$ cat src/rtl/uart_pkg.sv
// Shared definitions for the UART transmit queue: sequencer states and frame constants.
package uart_pkg;

  localparam int UART_FRAME_BITS = 10;

  typedef enum logic [1:0] {
    HOLDOFF = 2'd0,
    IDLE    = 2'd1,
    SEND    = 2'd2,
    RELEASE = 2'd3
  } tx_state_e;

endpackage

$ cat src/rtl/byte_fifo.sv
// First-word-fall-through byte FIFO with wrap-bit pointers and a registered
// overflow pulse for writes rejected while full.
module byte_fifo #(
  parameter  int DEPTH = 16,
  localparam int AW    = $clog2(DEPTH)
) (
  input  logic          clock,
  input  logic          resetN,
  input  logic          push,
  input  logic          pop,
  input  logic [7:0]    din,
  output logic [7:0]    dout,
  output logic          full,
  output logic          empty,
  output logic [AW:0]   level,
  output logic          overflow
);

  localparam logic [AW:0] DEPTH_L = (AW+1)'(DEPTH);
  localparam logic [AW:0] ONE_L   = (AW+1)'(1);

  logic [7:0]  mem_q [DEPTH];
  logic [AW:0] wr_ptr_q;
  logic [AW:0] rd_ptr_q;
  logic        overflow_q;
  logic        do_push_s;
  logic        do_pop_s;

  assign level    = wr_ptr_q - rd_ptr_q;
  assign full     = (level == DEPTH_L);
  assign empty    = (level == {(AW+1){1'b0}});
  assign dout     = mem_q[rd_ptr_q[AW-1:0]];
  assign overflow = overflow_q;

  // A full queue rejects the write even if a pop frees a slot on the same edge.
  assign do_push_s = push && !full;
  assign do_pop_s  = pop && !empty;

  // Storage array: written only on accepted pushes.
  always_ff @(posedge clock) begin
    if (do_push_s) begin
      mem_q[wr_ptr_q[AW-1:0]] <= din;
    end
  end

  // Pointer and overflow registers.
  always_ff @(posedge clock or negedge resetN) begin
    if (!resetN) begin
      wr_ptr_q   <= {(AW+1){1'b0}};
      rd_ptr_q   <= {(AW+1){1'b0}};
      overflow_q <= 1'b0;
    end else begin
      if (do_push_s) begin
        wr_ptr_q <= wr_ptr_q + ONE_L;
      end
      if (do_pop_s) begin
        rd_ptr_q <= rd_ptr_q + ONE_L;
      end
      overflow_q <= push && full;
    end
  end

endmodule

$ cat src/rtl/uart_tx_queue.sv
// Byte queue feeding a UART transmitter through its send/complete handshake,
// with a post-reset quiet period covering a frame that may still be in flight.
module uart_tx_queue
  import uart_pkg::*;
#(
  parameter  int DEPTH        = 16,
  parameter  int CLKS_PER_BIT = 139,
  parameter  int HOLDOFF_CLKS = CLKS_PER_BIT * (UART_FRAME_BITS + 1),
  localparam int LW           = $clog2(DEPTH) + 1
) (
  input  logic          clock,
  input  logic          resetN,
  input  logic [7:0]    wrData,
  input  logic          wrEn,
  output logic          full,
  output logic          empty,
  output logic [LW-1:0] level,
  output logic          overflow,
  output logic [7:0]    txData,
  output logic          txSend,
  input  logic          txComplete,
  output logic          busy
);

  localparam int          HW        = (HOLDOFF_CLKS > 1) ? $clog2(HOLDOFF_CLKS) : 1;
  localparam logic [HW-1:0] HOLD_LAST = HW'(HOLDOFF_CLKS - 1);
  localparam logic [HW-1:0] HOLD_ONE  = HW'(1);

  tx_state_e     state_q;
  logic [HW-1:0] holdoff_cnt_q;
  logic [7:0]    tx_data_q;
  logic          tx_send_q;
  logic [7:0]    head_s;
  logic          empty_s;
  logic          pop_s;

  byte_fifo #(
    .DEPTH (DEPTH)
  ) u_fifo (
    .clock    (clock),
    .resetN   (resetN),
    .push     (wrEn),
    .pop      (pop_s),
    .din      (wrData),
    .dout     (head_s),
    .full     (full),
    .empty    (empty_s),
    .level    (level),
    .overflow (overflow)
  );

  assign pop_s  = (state_q == IDLE) && !empty_s;
  assign empty  = empty_s;
  assign busy   = (state_q != IDLE) || !empty_s;
  assign txData = tx_data_q;
  assign txSend = tx_send_q;

  // Sequencer: holdoff timer, head load, and the send/complete/release handshake.
  always_ff @(posedge clock or negedge resetN) begin
    if (!resetN) begin
      state_q       <= HOLDOFF;
      holdoff_cnt_q <= {HW{1'b0}};
      tx_data_q     <= 8'h00;
      tx_send_q     <= 1'b0;
    end else begin
      case (state_q)
        HOLDOFF: begin
          tx_send_q <= 1'b0;
          if (holdoff_cnt_q == HOLD_LAST) begin
            holdoff_cnt_q <= {HW{1'b0}};
            state_q       <= IDLE;
          end else begin
            holdoff_cnt_q <= holdoff_cnt_q + HOLD_ONE;
          end
        end
        IDLE: begin
          if (!empty_s) begin
            tx_data_q <= head_s;
            tx_send_q <= 1'b1;
            state_q   <= SEND;
          end
        end
        SEND: begin
          if (txComplete) begin
            tx_send_q <= 1'b0;
            state_q   <= RELEASE;
          end
        end
        // Wait for complete to drop so a long pulse is not read as a second completion.
        RELEASE: begin
          tx_send_q <= 1'b0;
          if (!txComplete) begin
            state_q <= IDLE;
          end
        end
        default: begin
          state_q       <= HOLDOFF;
          holdoff_cnt_q <= {HW{1'b0}};
          tx_send_q     <= 1'b0;
        end
      endcase
    end
  end

endmodule

$ cat config.mk
export PLATFORM = asap7
export DESIGN_NAME = uart_tx_queue
export DESIGN_NICKNAME = d
export VERILOG_FILES = /design/src/rtl/uart_pkg.sv /design/src/rtl/byte_fifo.sv /design/src/rtl/uart_tx_queue.sv
export SDC_FILE = /design/constraint.sdc
export NUM_CORES = 1
export LEC_CHECK = 0
export BUFFER_PORTS_ARGS = -buffer_cell BUFx4_ASAP7_75t_R
export CAP_MARGIN = 20
export CORE_MARGIN = 1.5
export CORE_UTILIZATION = 40
export CORNER = BC
export CTS_CLUSTER_DIAMETER = 5
export DETAILED_ROUTE_END_ITERATION = 6
export SLEW_MARGIN = 20
export SYNTH_ARGS = -nofsm -noshare
export SYNTH_HDL_FRONTEND = slang
export SYNTH_SLANG_ARGS = --single-unit
$ cat constraint.sdc
# times in ps, capacitances in fF
create_clock -name clock -period 660 [get_ports clock]
set_input_delay 132 -clock clock [delete_from_list [all_inputs] [get_ports clock]]
set_output_delay 132 -clock clock [all_outputs]
set_load 0.5 [all_outputs]
### Word level (Yosys, flattened, before mapping)

Memories as Yosys holds them, arrays and structs flattened. A register that Yosys moved wholly into a read port is not among the register bits.
Index checks and enable logic that the tools add are counted.

| cells by class | value |
|---|---|
| add/subtract/negate cells | 4 |
| equality and inequality tests | 10 |
| muxes and demuxes | 11 |
| bitwise gates (word level) | 1 |
| reduce and logical (&&, ||, !) cells | 14 |

Operators with widths:

| kind | count |
|---|---|
| 11-bit by 1-bit adder with 11-bit output, second input constant | 1 |
| 11-bit == test, second input constant | 1 |
| 11-bit two-way mux | 1 |
| 5-bit by 1-bit adder with 5-bit output, second input constant | 2 |
| 2-bit two-way mux | 4 |
| 2-bit != test, second input constant | 4 |
| 2-bit case mux with 4 select lines | 1 |
| 5-bit == test, second input constant | 1 |
| 5-bit logical NOT | 1 |
| 5-bit subtractor | 1 |
| 2-bit == test, second input constant | 2 |
| 1-bit logical AND | 4 |
| 1-bit two-way mux | 4 |
| 2-bit AND reduction | 2 |
| 4-bit AND reduction | 1 |
| 1-bit logical NOT | 3 |
| 1-bit case mux with 3 select lines | 1 |
| 2-bit by 1-bit == test with 1-bit output, second input constant | 1 |
| 2-bit logical NOT | 1 |
| 2-bit by 1-bit != test with 1-bit output, second input constant | 1 |
| 2-bit OR reduction | 1 |
| 1-bit logical OR | 1 |
| 1-bit inverter | 1 |

| word-level totals | value |
|---|---|
| register bits | 25 |
| memory bits (writable) | 128 |
| output and inout bits | 18 |
| word-level logic and storage cells | 47 |
| memories kept | 1 |

Memory list:

| name | depth | bits a word | rd ports | clocked after memory_dff | wr ports | RTL line | RTL |
|---|---|---|---|---|---|---|---|
| u_fifo.mem_q | 16 | 8 | 1 | 1 | 1 | byte_fifo.sv:22 | `logic [7:0] mem_q [DEPTH];` |

### Longest topological paths before layout

Gate-level depths: netlist of the first run.

| logic depth | value |
|---|---|
| depth after elaboration | 6 |
| depth in mapped cells | 14 |
| mapped depth without buffers | 10 |

### Hierarchy

From an unflattened synthesis of the first run, not the netlist that was laid out.

| second synthesis, totals | value |
|---|---|
| cells, all modules | 902 |
| area total of the unflattened synthesis | 120.110 µm² |

Modules (own cells, without submodules):

| module | times used | cells an instance | area each (µm²) | sequential area each (µm²) |
|---|---|---|---|---|
| byte_fifo | 1 | 799 | 104.480 | 41.495 |
| uart_tx_queue | 1 | 103 | 15.630 | 8.340 |

### Least setup slack after synthesis of the first run

No wires, ideal clock.

| timing path | value |
|---|---|
| kind | reg-to-output |
| start | register u_fifo.rd_ptr_q[1] |
| end | output port busy |
| arrival | 260.2 ps |
| required time | 528.0 ps |
| slack | 267.8 ps |
| cell stages (with the launch flop) | 13 |
| cell sequence | DFFASRHQNx1 BUFx4f INVx2 BUFx2 FAx1 XNOR2x2 XNOR2x2 NOR3x1 OA21x2 BUFx3 AND2x2 AND3x1 INVx1 |

| between the ends | value |
|---|---|
| longest elaborated chain between the ends | 4 |

RTL lines:

| element | RTL line | RTL |
|---|---|---|
| start, declared | byte_fifo.sv:24 | `logic [AW:0] rd_ptr_q;` |
| start signal, assigned | byte_fifo.sv:50 | `rd_ptr_q <= {(AW+1){1'b0}};` |
| start signal, assigned | byte_fifo.sv:57 | `rd_ptr_q <= rd_ptr_q + ONE_L;` |
| 5-bit subtractor | byte_fifo.sv:29 | `assign level = wr_ptr_q - rd_ptr_q;` |
| via level[2] | uart_tx_queue.sv:17 | `output logic [LW-1:0] level,` |
| 5-bit logical NOT | byte_fifo.sv:31 | `assign empty = (level == {(AW+1){1'b0}});` |
| via empty | uart_tx_queue.sv:16 | `output logic empty,` |
| 1-bit logical NOT | uart_tx_queue.sv:54 | `assign busy = (state_q != IDLE) \|\| !empty_s;` |
| 1-bit logical OR | uart_tx_queue.sv:54 |  |
| end, declared | uart_tx_queue.sv:22 | `output logic busy` |

The timed path passes the listed nets, and every way through them passes these cells.

### Worst setup path after layout of the first run

| timing path | value |
|---|---|
| start | register u_fifo.rd_ptr_q[2] |
| end | output port busy |

| between the ends | value |
|---|---|
| longest elaborated chain between the ends | 4 |

RTL lines:

| element | RTL line |
|---|---|
| 5-bit subtractor | byte_fifo.sv:29 |
| 5-bit logical NOT | byte_fifo.sv:31 |
| 1-bit logical NOT | uart_tx_queue.sv:54 |
| 1-bit logical OR | uart_tx_queue.sv:54 |

Every way passes these cells.

==> flow_metrics.env, run 1 <==
export IMPL_rows=63
export IMPL_path_class="reg -> out"
export IMPL_rr_startpoint="u_fifo.rd_ptr_q[2]$_DFFE_PN0P_"
export IMPL_ir_worst_vdd_mv=5.28
export IMPL_holdPathStages=2
export IMPL_die_h_um=20.2
export IMPL_design_core_area_um2=292
export IMPL_fin_nets=921
export IMPL_io_pins=30
export IMPL_holdCritPathClass="reg -> reg"
export IMPL_static_leakage_power_nw=74.4
export IMPL_hp_start="u_fifo.mem_q[10][3]$_DFFE_PP_"
export IMPL_slew_violations=0
export IMPL_drc=0
export IMPL_hpwl_um=1400
export IMPL_hold_worst_slack_ps=44.6
export IMPL_syn_area_um2=119
export IMPL_finalCriticalPeriod_ps=523
export IMPL_power_density_mw_per_mm2=18300
export IMPL_hold_buffers=0
export IMPL_synth_top_area_frac=0.315
export IMPL_yosysMostFrequentCell="NAND2x1"
export IMPL_synth_area_per_cell_um2=0.131
export IMPL_postCtsSetupBuffers=0
export IMPL_status="finished, final reports clean"
export IMPL_synth_cells=903
export IMPL_finalNonFillerCells=1047
export IMPL_cts_resized=0
export IMPL_reg2regPathDepth=7
export IMPL_grt_remaining_overflow=0
export IMPL_placed_area_um2=120
export IMPL_critPathMaxFanout=23
export IMPL_ctsHtreeMaxLevel=4
export IMPL_via_count=7385
export IMPL_start_kind="register"
export IMPL_first_global_vias=6465
export IMPL_clock_sinks=161
export IMPL_async_reset_ff_frac=0.205
export IMPL_max_freq_mhz=1910
export IMPL_clk_pin_slew_worst_paths_ps=14
export IMPL_syn2layout_area_growth_pct=6.99
export IMPL_clk_latency_ps=66
export IMPL_drtIter0Drc=155
export IMPL_fp_dieW_um=20.2
export IMPL_dpl_cell_count=1015
export IMPL_stdcell_area_um2=127
export IMPL_diodes=0
export IMPL_yosysTopAreaCell="DFFHQNx1"
export IMPL_rsz0062_at_grt="false"
export IMPL_grt_max_degree=101
export IMPL_final_setup_tns_ps=0
export IMPL_die_area_um2=409
export IMPL_routed_via_density=7.05
export IMPL_drv_cap=0
export IMPL_ant_nets=0
export IMPL_pre_cts_ws_ps=209
export IMPL_finalHoldViolCount=0
export IMPL_first_pass_iters=4
export IMPL_wl_um=2190
export IMPL_crit_start="u_fifo.rd_ptr_q[2]$_DFFE_PN0P_"
export IMPL_cts_tree="built"
export IMPL_ys_seq_area_frac=0.420
export IMPL_synthTopCellsByArea="DFFHQNx1 31%, NAND2x1 15%, OA21x2 12%, DFFASRHQNx1 11%, OA211x2 5.7%"
export IMPL_synth_ff_type="DFFHQNx1"
export IMPL_numPortBuffers=29
export IMPL_relSlewSlack=0.417
export IMPL_crit_required_ps=528
export IMPL_power_total_mw=2.32
export IMPL_avgRoutedWirePerCell_um=2.09
export IMPL_clockRootBuffer="BUFx4"
export IMPL_ys_ff_latch=161
export IMPL_gp_congestion=0.559
export IMPL_yosysWarnings=1
export IMPL_cts_buffers=17
export IMPL_grt_pass1_wl_um=3410
export IMPL_grtUsageTotal=0.0650
export IMPL_setup_viol=0
export IMPL_tightest_slew_ps=187
export IMPL_yosysUniqueCellTypes=35
export IMPL_start_util=0.406
export IMPL_clock_skew_final_ps=5.53
export IMPL_critPathCaptureType="output pin"
export IMPL_drive_above_1_share=0.346
export IMPL_period_share=0.792
export IMPL_cts_buffer_depth=2
export IMPL_crit_arrival_ps=391
export IMPL_setup_ws_ps=137
export IMPL_yosys_top_cells_count="205 x NAND2x1, 145 x OA21x2, 128 x DFFHQNx1"
export IMPL_fin_util=0.435
[routing by layer]
metal / vias to the layer above / track usage / wire (um)
M2: 4177 / 0.170 / 1050
M5: 0 / 0.0101 / 19
M6: 0 / 0 / 0
M7: - / 0 / 0
M3: 242 / 0.119 / 986
M4: 19 / 0.0192 / 132
M1: 2947 / - / -
[kinds of logic (layout without fill, tap and decap cells)]
logic type,after synthesis,in the layout,synth area share
buffers and inverters,159,145,0.0928
AOI/OAI and AO/OA,259,259,0.231
DFF,161,161,0.420
xor gates and xnor gates,20,20,0.0270
other,1,33,0.000369
adders and majority gates,3,3,0.00393
and+or+nand+nor,300,300,0.225
[layout by cell type, fill, tap and decap left out, types with 11 or more instances in the layout]
cell type / Yosys / routed
AND2x2: 12 / 12
AND3x1: 17 / 17
AO21x1: 37 / 37
BUFx10: 0 / 16
BUFx4: 0 / 30
DFFASRHQNx1: 33 / 33
DFFHQNx1: 128 / 128
INVx1: 78 / 78
NAND2x1: 205 / 205
OA211x2: 58 / 58
OA21x2: 145 / 145
OAI21x1: 15 / 15
OR3x1: 39 / 39
TIEHIx1: 1 / 33
XOR2x2: 11 / 11
[flip-flops by register name (all words and copies together) (netlist names)]
register,count
holdoff_cnt_q,11
state_q,2
txData,8
txSend,1
u_fifo.mem_q,128
u_fifo.overflow,1
u_fifo.rd_ptr_q,5
u_fifo.wr_ptr_q,5
[where the power goes]
part | total [mW] | switching (mW) | leakage, nW | internal, mW
Combinational | 1.09 | 0.467 | 47.2 | 0.628
Clock | 0.367 | 0.175 | 5.21 | 0.192
Sequential | 0.858 | 0.172 | 22.0 | 0.686
[critical path, stage by stage, from the launching register on]
cell	delay, ps
DFFASRHQNx1	96
INVx2	56
AO211x2	30
AND4x1	27
OA21x2	38
AND2x2	25
AND3x1	18
INVx1	6
BUFx4	17
[path summary, 6_finish.rpt]
kind	end	slack (ps)
hold reg to reg	u_fifo.mem_q[10][3]$_DFFE_PP_	45
max in group asynchronous	u_fifo.rd_ptr_q[1]$_DFFE_PN0P_	561
setup reg to reg	u_fifo.rd_ptr_q[4]$_DFFE_PN0P_	241
setup / recovery	busy	137
hold / removal	u_fifo.mem_q[10][3]$_DFFE_PP_	45
min in group asynchronous	holdoff_cnt_q[6]$_DFFE_PN0P_	76
[area by class of cell]
type / instances / area [um2]
clock buffers: 19 / 4.04
well taps: 126 / 3.67
fillers: 1474 / 165
multi-input cells: 582 / 57.8
repair buffers: 31 / 3.19
clock inverters: 13 / 3.32
inverters: 82 / 3.67
tie cells: 33 / 1.44
flip-flops and latches: 161 / 49.8
Power figures use the tool's default switching activity.
==> inputs of run 2 (changes only) <==
==> constraint.sdc (replaced) <==
# times in ps, capacitances in fF
create_clock -name clock -period 449 [get_ports clock]
set_input_delay 89.8 -clock clock [delete_from_list [all_inputs] [get_ports clock]]
set_output_delay 89.8 -clock clock [all_outputs]
set_load 0.5 [all_outputs]
==> flow_metrics.env, run 2 (synthesized netlist as in run 1, its figures left out) <==
export IMPL_final_common_cell="NAND2x1"
export IMPL_drv_cap=0
export IMPL_fin_util=0.431
export IMPL_hpwl_um=1360
export IMPL_clockRootBuffer="BUFx4"
export IMPL_grt_remaining_overflow=0
export IMPL_power_net_switching_mw=1.18
export IMPL_numPortBuffers=29
export IMPL_setup_ws_ps=15.9
export IMPL_largest_reg_flops=128
export IMPL_cts_buffer_depth=2
export IMPL_critPathCaptureType="output pin"
export IMPL_top_layer="M5"
export IMPL_ant_nets=0
export IMPL_period_share=0.965
export IMPL_syn2layout_area_growth_pct=6.23
export IMPL_first_pass_iters=2
export IMPL_rows=63
export IMPL_finalNonFillerCells=1055
export IMPL_grt_max_degree=101
export IMPL_ir_worst_vdd_mv=6.97
export IMPL_drc=0
export IMPL_placed_area_um2=120
export IMPL_drtIter0Drc=93
export IMPL_reg2regPathDepth=7
export IMPL_status="finished, final reports clean"
export IMPL_power_density_mw_per_mm2=27100
export IMPL_final_setup_tns_ps=0
export IMPL_rr_startpoint="u_fifo.rd_ptr_q[0]$_DFFE_PN0P_"
export IMPL_cts_tree="built"
export IMPL_dr_wl_m4_um=140
export IMPL_holdCritPathClass="in -> async"
export IMPL_fin_nets=930
export IMPL_static_leakage_power_nw=74.9
export IMPL_wl_um=2260
export IMPL_internal_power_mw=2.23
export IMPL_first_global_vias=6547
export IMPL_fill_cells=1476
export IMPL_rsz0062_at_grt="false"
export IMPL_p_clk_frac=0.148
export IMPL_design_core_area_um2=292
export IMPL_dpl_cell_count=1021
export IMPL_routed_via_density=7.21
export IMPL_start_util=0.406
export IMPL_finalHoldViolCount=0
export IMPL_ctsHtreeMaxLevel=4
export IMPL_max_freq_mhz=2310
export IMPL_hold_worst_slack_ps=34.8
export IMPL_clock_skew_final_ps=4.45
export IMPL_clk_latency_ps=63
export IMPL_clock_sinks=161
export IMPL_fp_dieW_um=20.2
export IMPL_seqPwrFrac=0.362
export IMPL_drive_above_1_share=0.352
export IMPL_die_h_um=20.2
export IMPL_via_count=7609
export IMPL_crit_arrival_ps=343
export IMPL_grt_pass1_wl_um=3470
export IMPL_die_area_um2=409
export IMPL_p_sw_frac=0.347
export IMPL_r2r_end="u_fifo.wr_ptr_q[4]$_DFFE_PN0P_"
export IMPL_cts_buffers=17
export IMPL_clk_pin_slew_worst_paths_ps=14
export IMPL_m3_length_um=1020
export IMPL_avgRoutedWirePerCell_um=2.14
export IMPL_p_comb_frac=0.490
export IMPL_grtUsageTotal=0.0663
export IMPL_power_total_mw=3.41
export IMPL_pre_cts_ws_ps=73.9
export IMPL_postCtsSetupBuffers=0
export IMPL_gp_congestion=0.528
export IMPL_stdcell_area_um2=126
export IMPL_finalCriticalPeriod_ps=433
export IMPL_start_kind="register"
export IMPL_regToRegSetupSlack_ps=111
export IMPL_diodes=0
export IMPL_drt_m2_wl_um=1080
export IMPL_tightest_slew_ps=140
export IMPL_critPathMaxFanout=54
export IMPL_crit_required_ps=359
export IMPL_path_class="reg -> out"
export IMPL_setup_viol=0
export IMPL_slew_violations=0
export IMPL_final_cell_mix="205 x NAND2x1, 146 x OA21x2, 128 x DFFHQNx1"
export IMPL_io_pins=30
export IMPL_relSlewSlack=0.562
export IMPL_crit_start="u_fifo.rd_ptr_q[0]$_DFFE_PN0P_"
-- run 2: final cells by class --
type / instances / area, um2 / share of cell area
well taps: 126 / 3.67 / 0.0292
inverters: 82 / 3.67 / 0.0292
flip-flops and latches: 161 / 49.8 / 0.395
clock buffers: 21 / 4.23 / 0.0335
tie cells: 33 / 1.44 / 0.0115
repair buffers: 39 / 4.21 / 0.0334
multi-input cells: 583 / 57.9 / 0.459
clock inverters: 10 / 1.11 / 0.00879
-- run 2: how the worst max path moves through the flow --
| stage | to | cells after the start |
|---|---|---|
| finish | busy | 9 |
| global route | busy | 9 |
| CTS | busy | 12 |
| detailed placement | busy | 12 |
| global placement | busy | 12 |
| floorplan | busy | 12 |
-- run 2: critical path, stage by stage (launching register included) --
cell and delay (ps):
DFFASRHQNx1 45, BUFx6f 21, BUFx16f 32, OA222x2 29, OA31x2 24, OA21x2 29
AND2x2 22, AND3x1 18, INVx1 6, BUFx4 17
-- run 2: power groups by stage --
stage,combinational [mW],clock [mW],sequential [mW]
final,1.67,0.505,1.23
after global routing,1.75,0.527,1.25
after CTS,1.65,0.511,1.24
after detailed placement,1.65,0,1.25
after global placement,1.64,0,1.25
after floorplan,1.52,0,1.23
-- run 2: repair_timing --
item / in CTS / in global routing
setup endpoints to repair: 0 / 1
gates resized for setup: 0 / 0
hold endpoints to repair: 0 / 0
hold buffers: 0 / 0
-- run 2: per-layer routing --
layer | global-route usage | vias up
M3 | 0.123 | 266
M4 | 0.0155 | 23
M6 | 0 | 0
M2 | 0.172 | 4354
M1 | - | 2966
M7 | 0 | -
M5 | 0.0134 | 0
==> inputs of run 3 (changes only) <==
--- a/config.mk
+++ b/config.mk
@@ -5,6 +5,7 @@
 export SDC_FILE = /design/constraint.sdc
 export NUM_CORES = 1
 export LEC_CHECK = 0
+export ABC_AREA = 1
 export BUFFER_PORTS_ARGS = -buffer_cell BUFx4_ASAP7_75t_R
 export CAP_MARGIN = 20
 export CORE_MARGIN = 1.5
@@ -12,7 +13,6 @@
 export CORNER = BC
 export CTS_CLUSTER_DIAMETER = 5
 export DETAILED_ROUTE_END_ITERATION = 6
-export SLEW_MARGIN = 20
 export SYNTH_ARGS = -nofsm -noshare
 export SYNTH_HDL_FRONTEND = slang
 export SYNTH_SLANG_ARGS = --single-unit
==> constraint.sdc (replaced) <==
# times in ps, capacitances in fF
create_clock -name clock -period 360 [get_ports clock]
set_input_delay 72 -clock clock [delete_from_list [all_inputs] [get_ports clock]]
set_output_delay 72 -clock clock [all_outputs]
set_load 0.5 [all_outputs]
==> flow_metrics.env, run 3 <==
export IMPL_r2r_end="u_fifo.mem_q[13][2]$_DFFE_PP_"
export IMPL_pre_cts_ws_ps=24.9
export IMPL_drtIter0Drc=180
export IMPL_relSlewSlack=0.486
export IMPL_ys_seq_area_frac=0.335
export IMPL_die_area_um2=496
export IMPL_rows=70
export IMPL_gp_congestion=0.559
export IMPL_rr_startpoint="u_fifo.wr_ptr_q[0]$_DFFE_PN0P_"
export IMPL_setup_viol=0
export IMPL_cts_buffers=17
export IMPL_cts_buffer_depth=2
export IMPL_start_util=0.409
export IMPL_fin_nets=1203
export IMPL_finalNonFillerCells=1343
export IMPL_period_share=0.967
export IMPL_critPathCaptureType="output pin"
export IMPL_die_h_um=22.3
export IMPL_cpPeakStageDelay_ps=47
export IMPL_finalCriticalPeriod_ps=348
export IMPL_fill_cells=1808
export IMPL_final_common_cell="NAND2x1"
export IMPL_ir_worst_vdd_mv=8.93
export IMPL_tightest_slew_ps=164
export IMPL_finalHoldViolCount=0
export IMPL_cts_tree="built"
export IMPL_hold_buffers=0
export IMPL_regToRegSetupSlack_ps=25
export IMPL_fin_util=0.444
export IMPL_power_net_switching_mw=2.15
export IMPL_clock_sinks=161
export IMPL_dr_wl_m4_um=223
export IMPL_first_global_vias=8566
export IMPL_ys_ff_latch=161
export IMPL_drt_m2_wl_um=1350
export IMPL_crit_start="u_fifo.wr_ptr_q[0]$_DFFE_PN0P_"
export IMPL_reg2regPathDepth=11
export IMPL_numPortBuffers=29
export IMPL_critPathMaxFanout=5
export IMPL_avgRoutedWirePerCell_um=2.39
export IMPL_power_density_mw_per_mm2=29200
export IMPL_routed_via_density=7.24
export IMPL_synth_ff_type="DFFHQNx1"
export IMPL_max_freq_mhz=2870
export IMPL_synthTopCellsByArea="DFFHQNx1 25%, NAND3x1 14%, OAI21x1 12%, NAND2x1 10%, DFFASRHQNx1 8.4%"
export IMPL_setup_ws_ps=11.8
export IMPL_yosysWarnings=1
export IMPL_internal_power_mw=2.56
export IMPL_clockRootBuffer="BUFx4"
export IMPL_drc=0
export IMPL_syn_area_um2=149
export IMPL_power_total_mw=4.70
export IMPL_diodes=0
export IMPL_p_clk_frac=0.152
export IMPL_crit_required_ps=288
export IMPL_drv_cap=0
export IMPL_ant_nets=0
export IMPL_fp_dieW_um=22.3
export IMPL_yosys_top_cells_count="175 x NAND2x1, 173 x INVx1, 152 x OAI21x1"
export IMPL_placed_area_um2=153
export IMPL_slew_violations=0
export IMPL_ctsHtreeMaxLevel=4
export IMPL_crit_arrival_ps=276
export IMPL_first_pass_iters=4
export IMPL_grt_pass1_wl_um=4890
export IMPL_io_pins=30
export IMPL_hpwl_um=1970
export IMPL_drive_above_1_share=0.153
export IMPL_p_comb_frac=0.559
export IMPL_m3_length_um=1600
export IMPL_yosysMostFrequentCell="NAND2x1"
export IMPL_synth_area_per_cell_um2=0.128
export IMPL_static_leakage_power_nw=90.8
export IMPL_clk_pin_slew_worst_paths_ps=15
export IMPL_clk_latency_ps=66
export IMPL_dpl_cell_count=1301
export IMPL_start_kind="register"
export IMPL_critPathSlowestCell="DFFASRHQNx1"
export IMPL_crit_chain="INVx2, NOR2x2, FAx1, OAI21x1, AOI21x1, XNOR2x2, NOR2x2, NAND2x1, BUFx4"
export IMPL_crit_end="busy"
export IMPL_wl_um=3210
export IMPL_final_cell_mix="175 x NAND2x1, 172 x INVx1, 152 x OAI21x1"
export IMPL_seqPwrFrac=0.289
export IMPL_critical_path_most_common_cell="NOR2x2"
export IMPL_grt_remaining_overflow=0
export IMPL_syn2layout_area_growth_pct=8.46
export IMPL_status="finished, final reports clean"
export IMPL_grt_max_degree=56
export IMPL_synth_cells=1160
export IMPL_clock_skew_final_ps=5.22
export IMPL_largest_reg_flops=128
export IMPL_yosysTopAreaCell="DFFHQNx1"
export IMPL_holdCritPathClass="in -> async"
export IMPL_design_core_area_um2=363
export IMPL_p_sw_frac=0.456
export IMPL_path_class="reg -> out"
export IMPL_grtUsageTotal=0.0779
export IMPL_stdcell_area_um2=161
export IMPL_hold_worst_slack_ps=17.8
export IMPL_via_count=9721
export IMPL_yosysUniqueCellTypes=32
export IMPL_async_reset_ff_frac=0.205
export IMPL_synth_top_area_frac=0.251
export IMPL_final_setup_tns_ps=0
run 3: what timing repair did:
action,4_1_cts,5_1_grt
gates resized for setup,5,1
setup buffers,3,6
cloned,1,0
setup endpoints to repair,2,1
pin swaps,0,4
run 3: worst max-delay path: cells and delay by family (launching register included):
kind | cells | cell delay (ps)
flip-flops | 1 | 47
AO/OA/AOI/OAI | 2 | 36
AND/OR/NAND/NOR | 3 | 34
buffers and inverters | 2 | 34
XOR/XNOR | 1 | 31
adder cells (fa/ha/maj) | 1 | 28
run 3: layout make-up:
type / count / area, um2 / area share
Clock buffer: 21 / 4.71 / 0.0292
Clock inverter: 11 / 2.83 / 0.0175
Inverter: 178 / 7.87 / 0.0488
Multi-Input combinational cell: 725 / 82.9 / 0.514
Sequential cell: 161 / 49.8 / 0.309
Tap cell: 140 / 4.08 / 0.0253
Tie cell: 33 / 1.44 / 0.00895
Timing Repair Buffer: 74 / 7.61 / 0.0472
run 3: metal layers:
metal	GRT usage	share of wire
M2	0.189	0.42
M3	0.156	0.50
M6	0	0
M4	0.0176	0.069
M5	0.0143	0.012
M7	0	0
run 3: worst min-delay path by stage:
| stage | start | endpoint | cells past startpoint |
|---|---|---|---|
| floorplan | txData[0]$_DFFE_PN0P_ | txData[0]$_DFFE_PN0P_ | 1 |
| global placement | txData[6]$_DFFE_PN0P_ | txData[6]$_DFFE_PN0P_ | 1 |
| detailed placement | txData[1]$_DFFE_PN0P_ | txData[1]$_DFFE_PN0P_ | 1 |
| CTS | resetN | txData[2]$_DFFE_PN0P_ | 1 |
| global route | resetN | txData[2]$_DFFE_PN0P_ | 1 |
| finish | resetN | txData[2]$_DFFE_PN0P_ | 1 |
run 3: power by group through the flow:
stage | sequential, mW | clock [mW] | combinational [mW]
after floorplan | 1.36 | 0 | 2.28
after global placement | 1.39 | 0 | 2.56
after detailed placement | 1.39 | 0 | 2.57
after CTS | 1.36 | 0.722 | 2.61
after global routing | 1.37 | 0.742 | 2.75
final | 1.36 | 0.716 | 2.63
run 3: cells by family (layout without fill, tap and decap cells):
kind of cell               after synthesis  after routing  share of synthesized area
AOI/OAI and AO/OA                      310            310                      0.227
xor gates and xnor gates                15             15                     0.0162
adders and majority gates                1              1                    0.00137
buffers and inverters                  273            284                      0.107
DFF                                    161            161                      0.335
other                                    1             33                   0.000294
and+or+nand+nor                        399            399                      0.313
